Note: the PDK is modified. The flow below ran on IHP SG13G2 with a modified .lib file, in which the cells' delays, pin capacitances and power were randomly rescaled. The results are therefore not those of the original IHP SG13G2. The other PDK files (.lef, .gds, wire RC) are unchanged.

`src/rtl/v_pkg.sv`:
```
`default_nettype none
// ============================================================================
// Package     : v_pkg
// Description : Shared types for the per-product state table.
//               addr_t - state table RAM address.
// Revision    : 1.0 - initial release
// ============================================================================
package v_pkg;

    localparam int ADDR_W = 8;

    typedef logic [ADDR_W-1:0] addr_t;

endpackage : v_pkg
`default_nettype wire

```
`src/rtl/v_state_rd_arb_if.sv`:
```
`default_nettype none
// ============================================================================
// Interface   : v_state_rd_arb_if
// Description : Bundles the query-side, update-side and RAM-side signals of
//               the state table read-port arbiter.
//               slave  - arbiter view (i_* in, o_* out)
//               master - requester/RAM view (i_* out, o_* in)
//   i_qry_ren / i_qry_raddr        query read request and address
//   o_qry_block                    query source must hold off while high
//   o_qry_rdata_vld                read data belongs to last-cycle query
//   i_upd_req / i_upd_raddr        update read request and address (held)
//   o_upd_gnt                      update request consumed this cycle
//   o_upd_rdata_vld                read data belongs to last-cycle update
//   o_state_ren / o_state_raddr    RAM read command
//   o_err_proto                    query asserted while blocked (pulse)
// Revision    : 1.0 - initial release
// ============================================================================
interface v_state_rd_arb_if;
    import v_pkg::*;

    logic  i_qry_ren;
    addr_t i_qry_raddr;
    logic  o_qry_block;
    logic  o_qry_rdata_vld;
    logic  i_upd_req;
    addr_t i_upd_raddr;
    logic  o_upd_gnt;
    logic  o_upd_rdata_vld;
    logic  o_state_ren;
    addr_t o_state_raddr;
    logic  o_err_proto;

    modport slave (
        input  i_qry_ren, i_qry_raddr, i_upd_req, i_upd_raddr,
        output o_qry_block, o_qry_rdata_vld, o_upd_gnt, o_upd_rdata_vld,
               o_state_ren, o_state_raddr, o_err_proto
    );

    modport master (
        output i_qry_ren, i_qry_raddr, i_upd_req, i_upd_raddr,
        input  o_qry_block, o_qry_rdata_vld, o_upd_gnt, o_upd_rdata_vld,
               o_state_ren, o_state_raddr, o_err_proto
    );

endinterface : v_state_rd_arb_if
`default_nettype wire

```
`src/rtl/v_state_rd_arb.sv`:
```
`default_nettype none
// ============================================================================
// Module      : v_state_rd_arb
// Description : Arbiter for the single read port of the per-product state
//               table RAM. The query pipeline has default priority and is
//               never stalled; the update pipeline is granted whenever the
//               port is free. Read data is broadcast, with registered
//               per-requester return-valid strobes.
//
//               Optional anti-starvation (macro V_STATE_RD_ARB_STARVE_EN):
//               after STARVE_N consecutive denied update cycles the query
//               source is blocked (o_qry_block) until the update is served.
//               Without the macro: strict query priority, o_qry_block and
//               o_err_proto tied 0, STARVE_N unused.
//
// Parameters  : STARVE_N  denied update cycles before blocking (2..255)
// Ports       : clk       clock
//               rst       synchronous active-high reset
//               bus       v_state_rd_arb_if.slave (see interface header)
// Revision    : 1.0 - initial release
// ============================================================================
module v_state_rd_arb #(
    parameter int STARVE_N = 8
) (
    input  wire logic           clk,
    input  wire logic           rst,
    v_state_rd_arb_if.slave     bus
);

    if (STARVE_N < 2 || STARVE_N > 255) begin : g_starve_n_range
        $error("v_state_rd_arb: STARVE_N must be within 2..255");
    end

    // ------------------------------------------------------------------
    // Arbitration. The query always wins when it asserts, even while
    // blocked, so the latency path is never broken; the block flag only
    // takes effect through a compliant query source staying quiet.
    // ------------------------------------------------------------------
    logic w_upd_gnt;

    assign w_upd_gnt          = !rst && bus.i_upd_req && !bus.i_qry_ren;
    assign bus.o_upd_gnt      = w_upd_gnt;
    assign bus.o_state_ren    = bus.i_qry_ren | w_upd_gnt;
    assign bus.o_state_raddr  = w_upd_gnt ? bus.i_upd_raddr : bus.i_qry_raddr;

    // ------------------------------------------------------------------
    // Return strobes: RAM data arrives one cycle after the read enable.
    // Requests issued during rst produce no strobe.
    // ------------------------------------------------------------------
    logic r_qry_rdata_vld;
    logic r_upd_rdata_vld;

    always_ff @(posedge clk) begin
        if (rst) begin
            r_qry_rdata_vld <= 1'b0;
            r_upd_rdata_vld <= 1'b0;
        end else begin
            r_qry_rdata_vld <= bus.i_qry_ren;
            r_upd_rdata_vld <= w_upd_gnt;
        end
    end

    assign bus.o_qry_rdata_vld = r_qry_rdata_vld;
    assign bus.o_upd_rdata_vld = r_upd_rdata_vld;

`ifdef V_STATE_RD_ARB_STARVE_EN
    // ------------------------------------------------------------------
    // Anti-starvation: count consecutive denied update cycles and block
    // the query source on the STARVE_N-th denial.
    // ------------------------------------------------------------------
    localparam int                 c_CNT_W  = $clog2(STARVE_N + 1);
    localparam logic [c_CNT_W-1:0] c_CNT_MAX = c_CNT_W'(STARVE_N);
    localparam logic [c_CNT_W-1:0] c_SET_AT  = c_CNT_W'(STARVE_N - 1);

    typedef enum logic [0:0] {
        S_OPEN  = 1'b0,
        S_BLOCK = 1'b1
    } state_t;

    state_t              r_state;
    state_t              w_state_nxt;
    logic [c_CNT_W-1:0]  r_cnt;
    logic [c_CNT_W-1:0]  w_cnt_nxt;
    logic                r_err_proto;
    logic                w_upd_denied;

    // A missing request and a grant both end the starvation episode.
    assign w_upd_denied = bus.i_upd_req && !w_upd_gnt;

    always_ff @(posedge clk) begin
        if (rst) begin
            r_state     <= S_OPEN;
            r_cnt       <= '0;
            r_err_proto <= 1'b0;
        end else begin
            r_state     <= w_state_nxt;
            r_cnt       <= w_cnt_nxt;
            r_err_proto <= bus.i_qry_ren && (r_state == S_BLOCK);
        end
    end

    always_comb begin
        w_state_nxt = r_state;
        w_cnt_nxt   = r_cnt;

        if (!w_upd_denied) begin
            w_cnt_nxt = '0;
        end else if (r_cnt != c_CNT_MAX) begin
            w_cnt_nxt = r_cnt + c_CNT_W'(1);
        end

        case (r_state)
            S_OPEN: begin
                if (w_upd_denied && (r_cnt == c_SET_AT)) begin
                    w_state_nxt = S_BLOCK;
                end
            end
            S_BLOCK: begin
                // A violating query keeps the update denied, so the flag
                // holds until the update is actually served or withdrawn.
                if (!w_upd_denied) begin
                    w_state_nxt = S_OPEN;
                end
            end
            default: begin
                w_state_nxt = S_OPEN;
            end
        endcase
    end

    assign bus.o_qry_block = (r_state == S_BLOCK);
    assign bus.o_err_proto = r_err_proto;
`else
    assign bus.o_qry_block = 1'b0;
    assign bus.o_err_proto = 1'b0;
`endif

endmodule : v_state_rd_arb
`default_nettype wire

```
`src/flat_wrapper.sv`:
```
// flat-port wrapper written by rule: the top's interface ports become plain ports
module v_state_rd_arb_flat 
#(
    parameter int STARVE_N = 8
)
  (clk, rst, bus_i_qry_ren, bus_i_qry_raddr, bus_i_upd_req, bus_i_upd_raddr, bus_o_qry_block, bus_o_qry_rdata_vld, bus_o_upd_gnt, bus_o_upd_rdata_vld, bus_o_state_ren, bus_o_state_raddr, bus_o_err_proto);
  v_state_rd_arb_if bus_i ();
  input  wire logic clk;
  input  wire logic rst;
  input wire logic [$bits(bus_i.i_qry_ren)-1:0] bus_i_qry_ren;
  input wire logic [$bits(bus_i.i_qry_raddr)-1:0] bus_i_qry_raddr;
  input wire logic [$bits(bus_i.i_upd_req)-1:0] bus_i_upd_req;
  input wire logic [$bits(bus_i.i_upd_raddr)-1:0] bus_i_upd_raddr;
  output wire logic [$bits(bus_i.o_qry_block)-1:0] bus_o_qry_block;
  output wire logic [$bits(bus_i.o_qry_rdata_vld)-1:0] bus_o_qry_rdata_vld;
  output wire logic [$bits(bus_i.o_upd_gnt)-1:0] bus_o_upd_gnt;
  output wire logic [$bits(bus_i.o_upd_rdata_vld)-1:0] bus_o_upd_rdata_vld;
  output wire logic [$bits(bus_i.o_state_ren)-1:0] bus_o_state_ren;
  output wire logic [$bits(bus_i.o_state_raddr)-1:0] bus_o_state_raddr;
  output wire logic [$bits(bus_i.o_err_proto)-1:0] bus_o_err_proto;
  assign bus_i.i_qry_ren = bus_i_qry_ren;
  assign bus_i.i_qry_raddr = bus_i_qry_raddr;
  assign bus_i.i_upd_req = bus_i_upd_req;
  assign bus_i.i_upd_raddr = bus_i_upd_raddr;
  assign bus_o_qry_block = bus_i.o_qry_block;
  assign bus_o_qry_rdata_vld = bus_i.o_qry_rdata_vld;
  assign bus_o_upd_gnt = bus_i.o_upd_gnt;
  assign bus_o_upd_rdata_vld = bus_i.o_upd_rdata_vld;
  assign bus_o_state_ren = bus_i.o_state_ren;
  assign bus_o_state_raddr = bus_i.o_state_raddr;
  assign bus_o_err_proto = bus_i.o_err_proto;
  v_state_rd_arb #(.STARVE_N(STARVE_N)) u_core (.clk(clk), .rst(rst), .bus(bus_i));
endmodule
```
`config.mk`:
```
export PLATFORM = ihp-sg13g2
export DESIGN_NAME = v_state_rd_arb_flat
export DESIGN_NICKNAME = d
export VERILOG_FILES = /design/src/rtl/v_pkg.sv /design/src/rtl/v_state_rd_arb_if.sv /design/src/rtl/v_state_rd_arb.sv /design/src/flat_wrapper.sv
export SDC_FILE = /design/constraint.sdc
export NUM_CORES = 1
export LEC_CHECK = 0
export BUFFER_PORTS_ARGS = -buffer_cell sg13g2_buf_4
export CORE_AREA = 20 20 83 86
export DETAILED_ROUTE_END_ITERATION = 6
export DIE_AREA = 0 0 103 106
export LIB_FILES = /design/modified/sg13g2_stdcell_typ_1p20V_25C.lib
export PLACE_DENSITY = 0.38
export SYNTH_ARGS = -nofsm -noshare
export SYNTH_HDL_FRONTEND = slang
export SYNTH_SLANG_ARGS = --single-unit
```
`constraint.sdc`:
```
create_clock -name clk -period 1.2 [get_ports clk]
set_clock_uncertainty 0.05 [all_clocks]
set_input_delay 0.12 -clock clk [delete_from_list [all_inputs] [get_ports clk]]
set_output_delay 0.12 -clock clk [all_outputs]
set_load 0.05 [all_outputs]
```
`ihp-sg13g2_excerpts/config.mk`:
```
# From ihp-sg13g2/config.mk (excerpt)
# A value set with ?= is a default, which the design's own settings replace.
export DONT_USE_CELLS += \
sg13g2_lgcp_1 \
sg13g2_sighold \
sg13g2_slgcp_1 \
sg13g2_dfrbp_2
export IO_PLACER_V ?= Metal2
export IO_PLACER_H ?= Metal3
export CORE_MARGIN ?= 17.5
export PLACE_DENSITY ?= 0.65
export MIN_ROUTING_LAYER    ?= Metal2
export MAX_ROUTING_LAYER    ?= Metal5
```
`ihp-sg13g2_excerpts/tech.lef`:
```
# From ihp-sg13g2/lef/sg13g2_tech.lef (excerpt)
LAYER Metal2
  TYPE ROUTING ;
  DIRECTION VERTICAL ;
  PITCH 0.48 ;
  WIDTH 0.20 ;
END Metal2
LAYER Metal3
  TYPE ROUTING ;
  DIRECTION HORIZONTAL ;
  PITCH 0.42 ;
  WIDTH 0.20 ;
END Metal3
LAYER Metal4
  TYPE ROUTING ;
  DIRECTION VERTICAL ;
  PITCH 0.48 ;
  WIDTH 0.20 ;
END Metal4
LAYER Metal5
  TYPE ROUTING ;
  DIRECTION HORIZONTAL ;
  PITCH 0.42 ;
  WIDTH 0.20 ;
END Metal5
# From ihp-sg13g2/lef/sg13g2_stdcell.lef (excerpt)
SITE CoreSite
  CLASS CORE ;
  SIZE 0.48 BY 3.78 ;
END CoreSite
```
`ihp-sg13g2_excerpts/setRC.tcl`:
```
# From ihp-sg13g2/setRC.tcl (excerpt)
# Resistance in kohm and capacitance in pF, per um of wire. Final timing uses extracted values instead.
set_layer_rc -layer Metal2 -resistance 2.53519E-03 -capacitance 1.69121E-04
set_layer_rc -layer Metal3 -resistance 1.54329E-03 -capacitance 1.82832E-04
set_layer_rc -layer Metal4 -resistance 6.31424E-04 -capacitance 1.66454E-04
set_layer_rc -layer Metal5 -resistance 6.84051E-04 -capacitance 8.57431E-05
set_wire_rc -signal -resistance 2.07259E-03 -capacitance 1.73072E-04
set_wire_rc -clock -resistance 2.48603E-03 -capacitance 1.44812E-04
```
`ihp-sg13g2_excerpts/modified/cells.lib`:
```
/* modified .lib (not the original values) */
/* Excerpt of the modified library that the flow read. It holds, for a selection of cell families,
   the type with the most instances after synthesis (run 1). Some cells of the worst setup path
   after synthesis (run 1) are included. Delay tables are given for some arcs of that path, cut to
   the rows and columns near its slews and loads. Where several tables fit an arc's edges, the
   slowest sets its delay; tables that set no delay on this path are left out. The other tables are
   samples, cut to their first index points. Everything else is left out. */
/* /design/modified/sg13g2_stdcell_typ_1p20V_25C.lib (modified) */
library (sg13g2_stdcell_typ_1p20V_25C) {
  delay_model : table_lookup;
  capacitive_load_unit (1,pf);
  leakage_power_unit : "1pW";
  time_unit : "1ns";
  voltage_unit : "1V";
  nom_voltage : 1.2;
  power_lut_template (POWER_7x7ds1) {
    variable_1 : input_transition_time;
    variable_2 : total_output_net_capacitance;
  }
  lu_table_template (TIMING_DELAY_7x7ds1) {
    variable_1 : input_net_transition;
    variable_2 : total_output_net_capacitance;
  }
  power_lut_template (passive_POWER_7x1ds1) {
    variable_1 : input_transition_time;
  }
  cell (sg13g2_buf_1) {
    area : 7.2576;
    cell_leakage_power : 101.492;
    pin (X) {
      direction : "output";
      function : "A";
      max_capacitance : 0.3;
      timing () {
        related_pin : "A";
        timing_sense : positive_unate;
        timing_type : combinational;
        cell_rise (TIMING_DELAY_7x7ds1) {
          index_1 ("0.0186, 0.0966, 0.174");
          index_2 ("0.001, 0.0234");
          values ( \
            "0.0755454, 0.175279", \
            "0.126121, 0.226827", \
            "0.157758, 0.259584" \
          );
        }
      }
      internal_power () {
        related_pin : "A";
        rise_power (POWER_7x7ds1) {
          index_1 ("0.0186, 0.0966");
          index_2 ("0.001, 0.0234, 0.039");
          values ( \
            "0.0073716, 0.0079005, 0.00788692", \
            "0.00702153, 0.00745505, 0.00755412" \
          );
        }
      }
    }
    pin (A) {
      direction : "input";
      capacitance : 0.00215022;
    }
  }
  cell (sg13g2_dfrbpq_1) {
    area : 48.9888;
    cell_leakage_power : 597.304;
    pin (Q) {
      direction : "output";
      function : "IQ";
      max_capacitance : 0.3;
      timing () {
        related_pin : "CLK";
        timing_sense : non_unate;
        timing_type : rising_edge;
        cell_rise (TIMING_DELAY_7x7ds1) {
          index_1 ("0.0186, 0.0966, 0.174");
          index_2 ("0.001, 0.0234");
          values ( \
            "0.242284, 0.343412", \
            "0.300519, 0.402538", \
            "0.340306, 0.442138" \
          );
        }
      }
    }
    pin (CLK) {
      direction : "input";
      capacitance : 0.00238192;
      internal_power () {
        rise_power (passive_POWER_7x1ds1) {
          index_1 ("0.0186, 0.0966, 0.174");
          values ( \
            "0.0140294, 0.0135388, 0.0135724" \
          );
        }
      }
    }
    pin (D) {
      direction : "input";
      capacitance : 0.00122087;
    }
    pin (RESET_B) {
      direction : "input";
      capacitance : 0.00437453;
    }
    ff (IQ,IQN) {
      clear : "RESET_B'";
      clocked_on : "CLK";
      next_state : "D";
    }
  }
  cell (sg13g2_mux2_1) {
    area : 18.144;
    cell_leakage_power : 236.485;
    pin (X) {
      direction : "output";
      function : "(!S*A0)+(S*A1)";
      max_capacitance : 0.3;
      timing () {
        related_pin : "S";
        timing_sense : negative_unate;
        timing_type : combinational;
        when : "(A0 * !A1)";
        cell_fall (TIMING_DELAY_7x7ds1) {
          index_1 ("0.3294, 0.6408");
          index_2 ("0.039, 0.0648, 0.108");
          values ( \
            "0.59017, 0.695712, 0.870214", \
            "0.671175, 0.776691, 0.951168" \
          );
        }
      }
      internal_power () {
        related_pin : "S";
        rise_power (POWER_7x7ds1) {
          index_1 ("0.0186, 0.0966");
          index_2 ("0.001, 0.0234, 0.039");
          values ( \
            "0.00835063, 0.00870078, 0.00872608", \
            "0.0082666, 0.00859899, 0.00865272" \
          );
        }
      }
    }
    pin (A0) {
      direction : "input";
      capacitance : 0.00247469;
    }
    pin (A1) {
      direction : "input";
      capacitance : 0.0025673;
    }
    pin (S) {
      direction : "input";
      capacitance : 0.00449478;
    }
  }
  cell (sg13g2_nand2b_2) {
    area : 14.5152;
    cell_leakage_power : 318.133;
    pin (Y) {
      direction : "output";
      function : "!(!A_N*B)";
      max_capacitance : 0.6;
      timing () {
        related_pin : "A_N";
        timing_sense : positive_unate;
        timing_type : combinational;
        cell_fall (TIMING_DELAY_7x7ds1) {
          index_1 ("0.0186, 0.0966");
          index_2 ("0.001, 0.0468");
          values ( \
            "0.119583, 0.267291", \
            "0.17379, 0.321816" \
          );
        }
      }
    }
    pin (A_N) {
      direction : "input";
      capacitance : 0.00167176;
    }
    pin (B) {
      direction : "input";
      capacitance : 0.0042679;
    }
  }
  cell (sg13g2_nor2_2) {
    area : 10.8864;
    cell_leakage_power : 129.372;
    pin (Y) {
      direction : "output";
      function : "!(A+B)";
      max_capacitance : 0.3;
      timing () {
        related_pin : "B";
        timing_sense : negative_unate;
        timing_type : combinational;
        cell_rise (TIMING_DELAY_7x7ds1) {
          index_1 ("0.0186, 0.0966");
          index_2 ("0.039, 0.0648, 0.108, 0.18");
          values ( \
            "0.17397, 0.263713, 0.413501, 0.662974", \
            "0.21591, 0.306282, 0.456494, 0.706412" \
          );
        }
      }
    }
    pin (A) {
      direction : "input";
      capacitance : 0.00586135;
    }
    pin (B) {
      direction : "input";
      capacitance : 0.00566036;
    }
  }
  cell (sg13g2_tiehi) {
    area : 7.2576;
    cell_leakage_power : 72.002;
    pin (L_HI) {
      direction : "output";
      function : "1";
    }
  }
}
```
# results with the modified .lib
Use of the excerpt's cells after synthesis (run 1)
Cells by type
  mux2_1: count 8, area 145.2 µm²
  dfrbpq_1: count 2, area 98.0 µm²
  buf_1: count 2, area 14.5 µm²
  nand2b_2: count 1, area 14.5 µm²
  nor2_2: count 1, area 10.9 µm²
  tiehi: count 1, area 7.3 µm²
  types not in the excerpt (4): count 4, area 32.7 µm²
  total: count 19, area 323.0 µm²

Slew, load and delay along the worst setup path after synthesis (run 1)
OpenSTA, ideal clock, no wires.
Start of the path
  path kind: in2out
  input arrival: 0.1200 ns
Arcs
  nand2b_2: pins A_N->Y, transitions fall->fall, input slew 0.0000 ns, fanout 3, load capacitance 0.0106 pF, arc delay 0.1376 ns, output arrival 0.2576 ns
  nor2_2: pins B->Y, transitions fall->rise, input slew 0.0665 ns, fanout 9, load capacitance 0.0863 pF, arc delay 0.3645 ns, output arrival 0.6221 ns
  mux2_1: pins S->X, transitions rise->fall, input slew 0.4406 ns, fanout 1, load capacitance 0.0500 pF, arc delay 0.6641 ns, output arrival 1.2862 ns
End of the path
  arrival: 1.2862 ns
  required time: 1.0300 ns
  path slack: -0.2562 ns

# results with the modified .lib
==> impl_metrics.xml, run 1 <==
<?xml version="1.0" encoding="UTF-8"?>
<metrics>
  <group name="timing">
    <metric name="fanout_violations" unit="">0</metric>
    <metric name="max_slew.worst_pin.slew" unit="ps">124</metric>
    <metric name="rsz_0062_raised_after_global_routing" unit="">true</metric>
    <metric name="timing.final.ws_setup" unit="ps">-139</metric>
    <metric name="finalWorstPathRequiredPeriod" unit="ps">1340</metric>
    <metric name="min_period_over_period" unit="%">112</metric>
    <metric name="relSlewSlack" unit="%">95.0</metric>
    <metric name="timing.final.hold_violations" unit="">0</metric>
    <metric name="fmaxAchievable" unit="MHz">747</metric>
    <metric name="final-setup-viol-count" unit="">8</metric>
    <metric name="final_setup_tns" unit="ps">-1070</metric>
    <metric name="drv_slew" unit="">0</metric>
  </group>
  <group name="cells_and_area">
    <metric name="combined_area_of_the_multi_input_logic_cells" unit="um2">210</metric>
    <metric name="layout.nets" unit="">80</metric>
    <metric name="final_cells" unit="">58</metric>
    <metric name="fillerInstances" unit="">266</metric>
    <metric name="design_area" unit="um2">987</metric>
    <metric name="regArea" unit="um2">98.0</metric>
    <metric name="final_core_util" unit="%">26.2</metric>
    <metric name="antennaDiodeCount" unit="">0</metric>
    <metric name="final_layout_size_suffix_gt1_share" unit="%">79.3</metric>
    <metric name="syn2layout_area_growth" unit="%">206</metric>
  </group>
  <group name="clock_network">
    <metric name="tritoncts_clock_tree" unit="">done</metric>
    <metric name="tritoncts.num_buffers" unit="">3</metric>
    <metric name="number_of_h_tree_levels" unit="">1</metric>
    <metric name="clock_tree.root_cell" unit="">sg13g2_buf_2</metric>
    <metric name="cts_hold_buffers" unit="">0</metric>
    <metric name="clock_sink_count" unit="">2</metric>
    <metric name="clock_pin_slew_on_the_worst_setup_and_hold_paths" unit="ps">30</metric>
    <metric name="cts_setup_buffers" unit="">0</metric>
    <metric name="cts-root-to-sink-buffers" unit="">2</metric>
  </group>
  <group name="setup_path">
    <metric name="cp_num_buf_inv" unit="">3</metric>
    <metric name="cpMaxStageDelayCell" unit="">sg13g2_mux2_2</metric>
    <metric name="cp_common_cell" unit="">sg13g2_buf_8</metric>
    <metric name="timing.critical_path.to_type" unit="">output pin</metric>
    <metric name="timing.setup.critical_path_class" unit="">input port to output pin</metric>
    <metric name="worstPathRequired" unit="ps">1030</metric>
    <metric name="timing.critical_path.cells" unit="">buf_16 -&gt; nand2b_2 -&gt; nor2_2 -&gt; buf_8 -&gt; mux2_2 -&gt; buf_8</metric>
    <metric name="timing.critical_path.max_delay_family" unit="">buffers and inverters</metric>
    <metric name="critical_path_depth" unit="">6</metric>
    <metric name="critical-path-max-stage-delay" unit="ps">340</metric>
    <metric name="worst_setup_path_start_kind" unit="">input port</metric>
    <metric name="critPathMaxFanout" unit="">4</metric>
    <metric name="arrival" unit="ps">1170</metric>
  </group>
  <group name="routing">
    <metric name="detail_route.iter0.violations" unit="">14</metric>
    <metric name="vias" unit="">227</metric>
    <metric name="dr.pass1.iters" unit="">2</metric>
    <metric name="drtAntennaViolNets" unit="">0</metric>
    <metric name="finalWirelength" unit="um">1500</metric>
    <metric name="avgViaCountPerCell" unit="">3.91</metric>
    <metric name="avgRoutedWirePerCell" unit="um">25.9</metric>
    <metric name="drcViolationCount" unit="">0</metric>
  </group>
  <group name="outcome">
    <metric name="violations_in_the_final_reports" unit="">setup timing</metric>
    <metric name="status" unit="">finished, violations left</metric>
  </group>
  <group name="yosys">
    <metric name="synth.lib_cells_used.distinct" unit="">10</metric>
    <metric name="synth_top_area_share" unit="%">44.9</metric>
    <metric name="post-synth-top-count-cell" unit="">sg13g2_mux2_1</metric>
    <metric name="synthesis.area" unit="um2">323</metric>
    <metric name="yosys_warnings" unit="">1</metric>
    <metric name="ys_seq_area_share" unit="%">30.3</metric>
    <metric name="ys_ff_latch" unit="">2</metric>
    <metric name="synth_common_cells" unit="">sg13g2_mux2_1, sg13g2_buf_1, sg13g2_dfrbpq_1</metric>
    <metric name="synthesis.instances" unit="">19</metric>
    <metric name="synth_area_per_cell" unit="um2">17.0</metric>
    <metric name="cell_taking_the_most_area_after_synthesis" unit="">sg13g2_mux2_1</metric>
    <metric name="synth.top_cells.by_area" unit="">sg13g2_mux2_1, sg13g2_dfrbpq_1, sg13g2_buf_1, sg13g2_nand2b_2, sg13g2_nor2_2</metric>
    <metric name="synth-main-ff-cell" unit="">sg13g2_dfrbpq_1</metric>
  </group>
  <group name="place">
    <metric name="detailedPlacementHpwl" unit="um">1380</metric>
    <metric name="portBuffers" unit="">31</metric>
    <metric name="dp_cells" unit="">55</metric>
    <metric name="detailed_place.area" unit="um2">827</metric>
    <metric name="place_congestion" unit="">0.497</metric>
  </group>
  <group name="power_and_ir_drop">
    <metric name="p_int" unit="uW">299</metric>
    <metric name="cellPowerDensity" unit="nW/um2">396</metric>
    <metric name="switchingPower" unit="uW">91.8</metric>
    <metric name="power_frac_comb" unit="%">48.4</metric>
    <metric name="netSwitchingFraction" unit="%">23.5</metric>
    <metric name="power_frac_clock" unit="%">21.2</metric>
    <metric name="p_leak" unit="uW">0.225</metric>
    <metric name="max-vdd-ir-drop" unit="mV">0.809</metric>
    <metric name="p_seq_share" unit="%">30.4</metric>
    <metric name="p_total" unit="uW">391</metric>
  </group>
  <group name="grt">
    <metric name="grt_pass1_vias" unit="">277</metric>
    <metric name="grt_start_max_net_pins" unit="">6</metric>
    <metric name="grt_use_total" unit="%">1.97</metric>
    <metric name="antenna_found_initial" unit="">0</metric>
    <metric name="grt_first_pass_wirelength" unit="um">2090</metric>
    <metric name="gr-total-overflow" unit="">0</metric>
  </group>
  <group name="job">
    <metric name="drv.max_cap_violation_count" unit="">0</metric>
  </group>
  <group name="hold_path">
    <metric name="hold_class" unit="">input port to flop</metric>
    <metric name="whs_path_depth" unit="">2</metric>
  </group>
  <group name="floorplan">
    <metric name="dieWidth" unit="um">103</metric>
    <metric name="placement_rows" unit="">16</metric>
    <metric name="fp.coreArea" unit="um2">3770</metric>
    <metric name="well_tap_count" unit="">0</metric>
    <metric name="die-area" unit="um2">10900</metric>
    <metric name="die-height" unit="um">106</metric>
    <metric name="initial_core_util" unit="%">8.56</metric>
    <metric name="io_pins" unit="">34</metric>
  </group>
</metrics>
cell families (layout without fill, tap and decap cells):
kind of cell | Yosys count | after routing | synth area share [%]
buffers and inverters | 2 | 39 | 4.49
flip-flops | 2 | 2 | 30.3
other | 2 | 4 | 4.49
multiplexers | 8 | 8 | 44.9
AND/OR/NAND/NOR | 5 | 5 | 15.7
final timing paths:
check	from	endpoint	slack [ps]
hold / removal	bus_i_qry_ren	u_core.bus.o_upd_rdata_vld	80
setup / recovery	rst	bus_o_state_raddr[1]	-140
layout make-up:
| cell class | instances | area share (%) |
|---|---|---|
| Sequential cell | 2 | 9.93 |
| Clock buffer | 3 | 2.76 |
| Multi-Input combinational cell | 13 | 21.3 |
| Timing Repair Buffer | 36 | 63.1 |
| Tie cell | 4 | 2.94 |
registers in the layout, summed over array words and instances (netlist names):
register / cells
u_core.bus.o_qry_rdata_vld: 1
u_core.bus.o_upd_rdata_vld: 1
per-stage QoR:
stage,hold WS (ps),setup slack [ps]
final,81.3,-139
after global routing,71.1,-181
after CTS,75.5,-151
after detailed placement,291,-170
after global placement,294,-170
after floorplan,146,-214
power groups by stage:
stage	Combinational, uW	Clock, uW	Sequential (uW)
floorplan	67.2	0	125
global placement	156	0	120
detailed placement	156	0	120
CTS	191	85.5	119
global route	197	91.1	119
finish	189	82.8	119
repair_timing:
item	4_1_cts	5_1_grt
setup endpoints to repair	8	8
hold endpoints to repair	0	0
resized for setup	12	0
routing by layer:
layer | global-route usage (%) | vias to the layer above | wire (um)
Metal5 | 0 | - | 0
Metal4 | 0 | 0 | 0
Metal3 | 2.60 | 0 | 483
Metal2 | 5.75 | 90 | 1020
Metal1 | - | 137 | -
layout by cell type, fill, tap and decap left out:
master	instances
sg13g2_buf_4	22
sg13g2_buf_8	10
sg13g2_mux2_2	8
sg13g2_buf_2	3
sg13g2_buf_1	3
sg13g2_tielo	2
sg13g2_dfrbpq_1	2
sg13g2_tiehi	2
sg13g2_nand2b_2	1
sg13g2_nor2_2	1
sg13g2_nand2b_1	1
sg13g2_nor2_1	1
sg13g2_nor2b_1	1
sg13g2_buf_16	1
No activity file was read; power rests on OpenSTA's default activity.
==> run 2, diff against run 1 <==
PLACE_DENSITY = 0.3   (was 0.38)
# results with the modified .lib
==> impl_metrics.xml, run 2 (synthesis gave the netlist of run 1 again) <==
<?xml version="1.0" encoding="UTF-8"?>
<metrics>
  <group name="floorplan">
    <metric name="well_tap_count" unit="">0</metric>
    <metric name="dieWidth" unit="um">103</metric>
    <metric name="die-height" unit="um">106</metric>
    <metric name="fp.coreArea" unit="um2">3770</metric>
    <metric name="initial_core_util" unit="%">8.56</metric>
    <metric name="io_pins" unit="">34</metric>
    <metric name="die-area" unit="um2">10900</metric>
    <metric name="placement_rows" unit="">16</metric>
  </group>
  <group name="cells_and_area">
    <metric name="final_layout_size_suffix_gt1_share" unit="%">75.4</metric>
    <metric name="syn2layout_area_growth" unit="%">215</metric>
    <metric name="most-common-layout-cells" unit="">sg13g2_buf_4, sg13g2_buf_8, sg13g2_mux2_2</metric>
    <metric name="layout.nets" unit="">83</metric>
    <metric name="fillerInstances" unit="">275</metric>
    <metric name="antennaDiodeCount" unit="">0</metric>
    <metric name="design_area" unit="um2">1020</metric>
    <metric name="mostFrequentLayoutCell" unit="">sg13g2_buf_4</metric>
  </group>
  <group name="setup_path">
    <metric name="worstPathRequired" unit="ps">1030</metric>
    <metric name="timing.critical_path.max_delay_family" unit="">buffers and inverters</metric>
    <metric name="cpMaxStageDelayCell" unit="">sg13g2_mux2_2</metric>
    <metric name="worst_setup_path_start_kind" unit="">input port</metric>
    <metric name="arrival" unit="ps">1190</metric>
    <metric name="timing.critical_path.cells" unit="">buf_16 -&gt; nand2b_2 -&gt; nor2_2 -&gt; buf_8 -&gt; mux2_2 -&gt; buf_8</metric>
    <metric name="timing.critical_path.to_type" unit="">output pin</metric>
    <metric name="critPathMaxFanout" unit="">5</metric>
    <metric name="cp_num_buf_inv" unit="">3</metric>
    <metric name="timing.setup.critical_path_class" unit="">input port to output pin</metric>
    <metric name="critical-path-max-stage-delay" unit="ps">350</metric>
    <metric name="cp_common_cell" unit="">sg13g2_buf_8</metric>
  </group>
  <group name="power_and_ir_drop">
    <metric name="max-vdd-ir-drop" unit="mV">0.899</metric>
    <metric name="p_leak" unit="uW">0.218</metric>
    <metric name="cellPowerDensity" unit="nW/um2">393</metric>
  </group>
  <group name="timing">
    <metric name="drv_slew" unit="">0</metric>
    <metric name="min_period_over_period" unit="%">113</metric>
    <metric name="max_slew.worst_pin.slew" unit="ps">132</metric>
    <metric name="finalWorstPathRequiredPeriod" unit="ps">1360</metric>
    <metric name="fmaxAchievable" unit="MHz">737</metric>
    <metric name="timing.final.ws_setup" unit="ps">-156</metric>
    <metric name="rsz_0062_raised_after_global_routing" unit="">true</metric>
    <metric name="relSlewSlack" unit="%">94.8</metric>
    <metric name="timing.final.hold_violations" unit="">0</metric>
    <metric name="fanout_violations" unit="">0</metric>
    <metric name="final-setup-viol-count" unit="">8</metric>
  </group>
  <group name="place">
    <metric name="detailed_place.area" unit="um2">856</metric>
    <metric name="detailedPlacementHpwl" unit="um">1620</metric>
    <metric name="portBuffers" unit="">31</metric>
    <metric name="place_congestion" unit="">0.624</metric>
    <metric name="place_ws" unit="ps">-178</metric>
  </group>
  <group name="clock_network">
    <metric name="clock_pin_slew_on_the_worst_setup_and_hold_paths" unit="ps">30</metric>
    <metric name="cts-root-to-sink-buffers" unit="">2</metric>
    <metric name="number_of_h_tree_levels" unit="">1</metric>
    <metric name="tritoncts_clock_tree" unit="">done</metric>
    <metric name="clock_sink_count" unit="">2</metric>
    <metric name="tritoncts.num_buffers" unit="">3</metric>
    <metric name="clock_tree.root_cell" unit="">sg13g2_buf_2</metric>
  </group>
  <group name="routing">
    <metric name="detail_route.iter0.violations" unit="">9</metric>
    <metric name="avgViaCountPerCell" unit="">4.05</metric>
    <metric name="dr.pass1.iters" unit="">2</metric>
    <metric name="avgRoutedWirePerCell" unit="um">29.5</metric>
    <metric name="drtAntennaViolNets" unit="">0</metric>
    <metric name="vias" unit="">247</metric>
    <metric name="drcViolationCount" unit="">0</metric>
    <metric name="finalWirelength" unit="um">1800</metric>
  </group>
  <group name="grt">
    <metric name="grt_pass1_vias" unit="">305</metric>
    <metric name="grt_use_total" unit="%">2.61</metric>
    <metric name="gr-total-overflow" unit="">0</metric>
    <metric name="grt_first_pass_wirelength" unit="um">2690</metric>
    <metric name="antenna_found_initial" unit="">0</metric>
    <metric name="grt_start_max_net_pins" unit="">6</metric>
  </group>
  <group name="job">
    <metric name="drv.max_cap_violation_count" unit="">0</metric>
  </group>
  <group name="outcome">
    <metric name="violations_in_the_final_reports" unit="">setup timing</metric>
    <metric name="status" unit="">finished, violations left</metric>
  </group>
  <group name="hold_path">
    <metric name="hold_class" unit="">input port to flop</metric>
  </group>
</metrics>
[run 2: cell count changes in the layout (fill, tap and decap cells not counted), sizes merged]
cell,previous run,this run
buf,39,42
[run 2: what timing repair did]
action	in CTS	in global routing
resized for setup	10	2
setup buffers	0	1
hold buffers	0	0
endpoints found under the setup margin	8	9
[run 2: final cells by class]
| cell class | count | area (um2) | area share (%) |
|---|---|---|---|
| clock buffers | 3 | 27.2 | 2.67 |
| multi-input cells | 13 | 210 | 20.7 |
| flip-flops and latches | 2 | 98.0 | 9.63 |
| tie cells | 4 | 29.0 | 2.85 |
| repair buffers | 39 | 653 | 64.2 |
[run 2: stage by stage]
stage	power, uW	cells	util [%]	hold slack (ps)	setup TNS, ps
finish	400	61	27.0	127	-1160
global placement	281	57	22.7	385	-1160
detailed placement	281	57	22.7	377	-1210
floorplan	192	21	-	146	-1710
CTS	397	60	26.2	129	-1160
global route	413	61	27.0	132	-1630
[run 2: layer usage]
layer / GRT usage (%) / vias to the layer above / wire [um]
Metal4: 0 / 0 / 0
Metal3: 5.27 / 0 / 1190
Metal5: 0 / - / 0
Metal1: - / 144 / -
Metal2: 5.10 / 103 / 607
[run 2: where the power goes]
group | switching (uW) | internal, uW | total (uW)
Clock | 22.9 | 62.2 | 85.4
Combinational | 74.1 | 121 | 196
Sequential | 0.448 | 118 | 119
[run 2: worst paths after layout]
kind / from / endpoint / slack, ps / cells past startpoint
max: rst / bus_o_state_raddr[5] / -160 / 6
min: rst / u_core.bus.o_qry_rdata_vld / 130 / 3
==> run 3, diff against run 2 <==
ABC_AREA = 1   (was default)
BUFFER_PORTS_ARGS = -buffer_cell sg13g2_buf_2   (was -buffer_cell sg13g2_buf_4)
PLACE_DENSITY = 0.34   (was 0.3)
# results with the modified .lib
==> impl_metrics.xml, run 3 <==
<?xml version="1.0" encoding="UTF-8"?>
<metrics>
  <group name="cells_and_area">
    <metric name="fillerInstances" unit="">298</metric>
    <metric name="most-common-layout-cells" unit="">sg13g2_buf_2, sg13g2_nor2_1, sg13g2_a21oi_1</metric>
    <metric name="antennaDiodeCount" unit="">0</metric>
    <metric name="final_layout_size_suffix_gt1_share" unit="%">59.5</metric>
    <metric name="mostFrequentLayoutCell" unit="">sg13g2_buf_2</metric>
    <metric name="final_core_util" unit="%">22.4</metric>
    <metric name="syn2layout_area_growth" unit="%">68.8</metric>
    <metric name="layout.nets" unit="">101</metric>
  </group>
  <group name="grt">
    <metric name="grt_start_max_net_pins" unit="">9</metric>
    <metric name="antenna_found_initial" unit="">0</metric>
    <metric name="grt_use_total" unit="%">2.60</metric>
    <metric name="grt_pass1_vias" unit="">418</metric>
    <metric name="gr-total-overflow" unit="">0</metric>
    <metric name="grt_first_pass_wirelength" unit="um">2860</metric>
  </group>
  <group name="outcome">
    <metric name="status" unit="">complete, no violations</metric>
  </group>
  <group name="routing">
    <metric name="avgRoutedWirePerCell" unit="um">24.5</metric>
    <metric name="avgViaCountPerCell" unit="">4.46</metric>
    <metric name="dr.pass1.iters" unit="">3</metric>
    <metric name="drcViolationCount" unit="">0</metric>
    <metric name="finalWirelength" unit="um">1940</metric>
    <metric name="detail_route.iter0.violations" unit="">3</metric>
    <metric name="vias" unit="">352</metric>
    <metric name="drtAntennaViolNets" unit="">0</metric>
  </group>
  <group name="floorplan">
    <metric name="die-height" unit="um">106</metric>
    <metric name="dieWidth" unit="um">103</metric>
    <metric name="io_pins" unit="">34</metric>
    <metric name="initial_core_util" unit="%">13.3</metric>
    <metric name="placement_rows" unit="">16</metric>
    <metric name="die-area" unit="um2">10900</metric>
    <metric name="well_tap_count" unit="">0</metric>
    <metric name="fp.coreArea" unit="um2">3770</metric>
  </group>
  <group name="setup_path">
    <metric name="cp_common_cell" unit="">sg13g2_buf_2</metric>
    <metric name="timing.critical_path.to_type" unit="">output pin</metric>
    <metric name="timing.critical_path.cells" unit="">buf_2 -&gt; inv_1 -&gt; buf_8 -&gt; a21oi_1 -&gt; nor2_1 -&gt; buf_2</metric>
    <metric name="cp_num_buf_inv" unit="">4</metric>
    <metric name="critical-path-max-stage-delay" unit="ps">240</metric>
    <metric name="worst_setup_path_start_kind" unit="">input port</metric>
    <metric name="cpMaxStageDelayCell" unit="">sg13g2_buf_2</metric>
    <metric name="arrival" unit="ps">930</metric>
    <metric name="timing.critical_path.max_delay_family" unit="">buffers and inverters</metric>
    <metric name="critPathMaxFanout" unit="">6</metric>
    <metric name="critPathLaunch" unit="">bus_i_qry_ren</metric>
    <metric name="timing.setup.critical_path_class" unit="">input port to output pin</metric>
    <metric name="worstPathRequired" unit="ps">1030</metric>
  </group>
  <group name="clock_network">
    <metric name="cts_setup_buffers" unit="">0</metric>
    <metric name="cts-root-to-sink-buffers" unit="">2</metric>
    <metric name="tritoncts.num_buffers" unit="">3</metric>
    <metric name="clock_tree.root_cell" unit="">sg13g2_buf_2</metric>
    <metric name="clock_sink_count" unit="">2</metric>
    <metric name="clock_pin_slew_on_the_worst_setup_and_hold_paths" unit="ps">30</metric>
    <metric name="cts_hold_buffers" unit="">0</metric>
    <metric name="number_of_h_tree_levels" unit="">1</metric>
    <metric name="tritoncts_clock_tree" unit="">done</metric>
    <metric name="count_of_cells_resized_by_post_cts_repair" unit="">0</metric>
  </group>
  <group name="timing">
    <metric name="timing.final.hold_violations" unit="">0</metric>
    <metric name="max_slew.worst_pin.slew" unit="ps">183</metric>
    <metric name="min_period_over_period" unit="%">91.8</metric>
    <metric name="relSlewSlack" unit="%">92.7</metric>
    <metric name="final-setup-viol-count" unit="">0</metric>
    <metric name="drv_slew" unit="">0</metric>
    <metric name="final_setup_tns" unit="ps">0</metric>
    <metric name="fmaxAchievable" unit="MHz">907</metric>
    <metric name="rsz_0062_raised_after_global_routing" unit="">false</metric>
    <metric name="finalWorstPathRequiredPeriod" unit="ps">1100</metric>
    <metric name="fanout_violations" unit="">0</metric>
  </group>
  <group name="place">
    <metric name="detailedPlacementHpwl" unit="um">1680</metric>
    <metric name="portBuffers" unit="">31</metric>
    <metric name="place_congestion" unit="">0.566</metric>
  </group>
  <group name="job">
    <metric name="drv.max_cap_violation_count" unit="">0</metric>
  </group>
  <group name="yosys">
    <metric name="ys_seq_area_share" unit="%">19.6</metric>
    <metric name="synth-main-ff-cell" unit="">sg13g2_dfrbpq_1</metric>
    <metric name="synthesis.area" unit="um2">501</metric>
    <metric name="ys_ff_latch" unit="">2</metric>
    <metric name="cell_taking_the_most_area_after_synthesis" unit="">sg13g2_nor3_2</metric>
    <metric name="synth_common_cells" unit="">sg13g2_nor2_1, sg13g2_a21oi_1, sg13g2_nor3_2</metric>
    <metric name="synth.lib_cells_used.distinct" unit="">14</metric>
    <metric name="post-synth-top-count-cell" unit="">sg13g2_nor2_1</metric>
    <metric name="yosys_warnings" unit="">1</metric>
    <metric name="synth_top_area_share" unit="%">22.8</metric>
    <metric name="synth.top_cells.by_area" unit="">sg13g2_nor3_2, sg13g2_dfrbpq_1, sg13g2_nor2_1, sg13g2_a21oi_1, sg13g2_buf_8</metric>
    <metric name="synth_area_per_cell" unit="um2">12.2</metric>
    <metric name="synthesis.instances" unit="">41</metric>
  </group>
  <group name="power_and_ir_drop">
    <metric name="cellPowerDensity" unit="nW/um2">411</metric>
    <metric name="p_leak" unit="uW">0.221</metric>
    <metric name="max-vdd-ir-drop" unit="mV">0.909</metric>
  </group>
  <group name="hold_path">
    <metric name="hold_class" unit="">input port to flop</metric>
    <metric name="min-delay-start" unit="">rst</metric>
  </group>
</metrics>
run 3: cell count changes after synthesis, moves of 2 or more:
cell / change
sg13g2_nor2_1: +10
sg13g2_a21oi_1: +8
sg13g2_mux2_1: -8
sg13g2_nor3_2: +7
sg13g2_buf_8: +2
sg13g2_inv_1: +2
run 3: final cells by class:
| type | instances | area, um2 | share of cell area (%) |
|---|---|---|---|
| multi-input combinational | 30 | 305 | 36.1 |
| timing repair buffer | 37 | 365 | 43.1 |
| inverter | 3 | 21.8 | 2.58 |
| sequential | 2 | 98.0 | 11.6 |
| tie | 4 | 29.0 | 3.43 |
| clock buffer | 3 | 27.2 | 3.22 |
run 3: routing by layer:
layer	wire [um]	vias up	GRT usage, %
Metal5	0	-	0
Metal3	992	0	4.51
Metal4	0	0	0
Metal1	-	204	-
Metal2	947	148	6.11
run 3: kinds of logic (layout without fill, tap and decap cells):
| logic type | count (synthesis) | count (layout) | share of synthesized area, % |
|---|---|---|---|
| AO/OA/AOI/OAI | 8 | 8 | 14.5 |
| buffers and inverters | 7 | 43 | 16.7 |
| flip-flops | 2 | 2 | 19.6 |
| other | 2 | 4 | 2.90 |
| AND/OR/NAND/NOR | 22 | 22 | 46.4 |
run 3: path summary, 6_finish.rpt:
kind,end,slack [ps],cells past startpoint
setup / recovery,bus_o_state_raddr[1],100,6
hold / removal,u_core.bus.o_qry_rdata_vld,90,2
run 3: power breakdown:
part	internal [uW]	total [uW]	switching, uW
clock	62.2	84.9	22.4
combinational	58.7	144	85.0
sequential	118	119	0.372
run 3: stage by stage:
step	std cells	hold slack (ps)	power, uW	setup WS [ps]	instance area, um2
floorplan	43	150	203	268	515
global placement	76	306	258	60.0	797
detailed placement	76	310	259	45.6	797
CTS	79	86.4	345	43.6	824
global route	79	74.7	368	1.02	846
finish	79	88.5	347	97.9	846
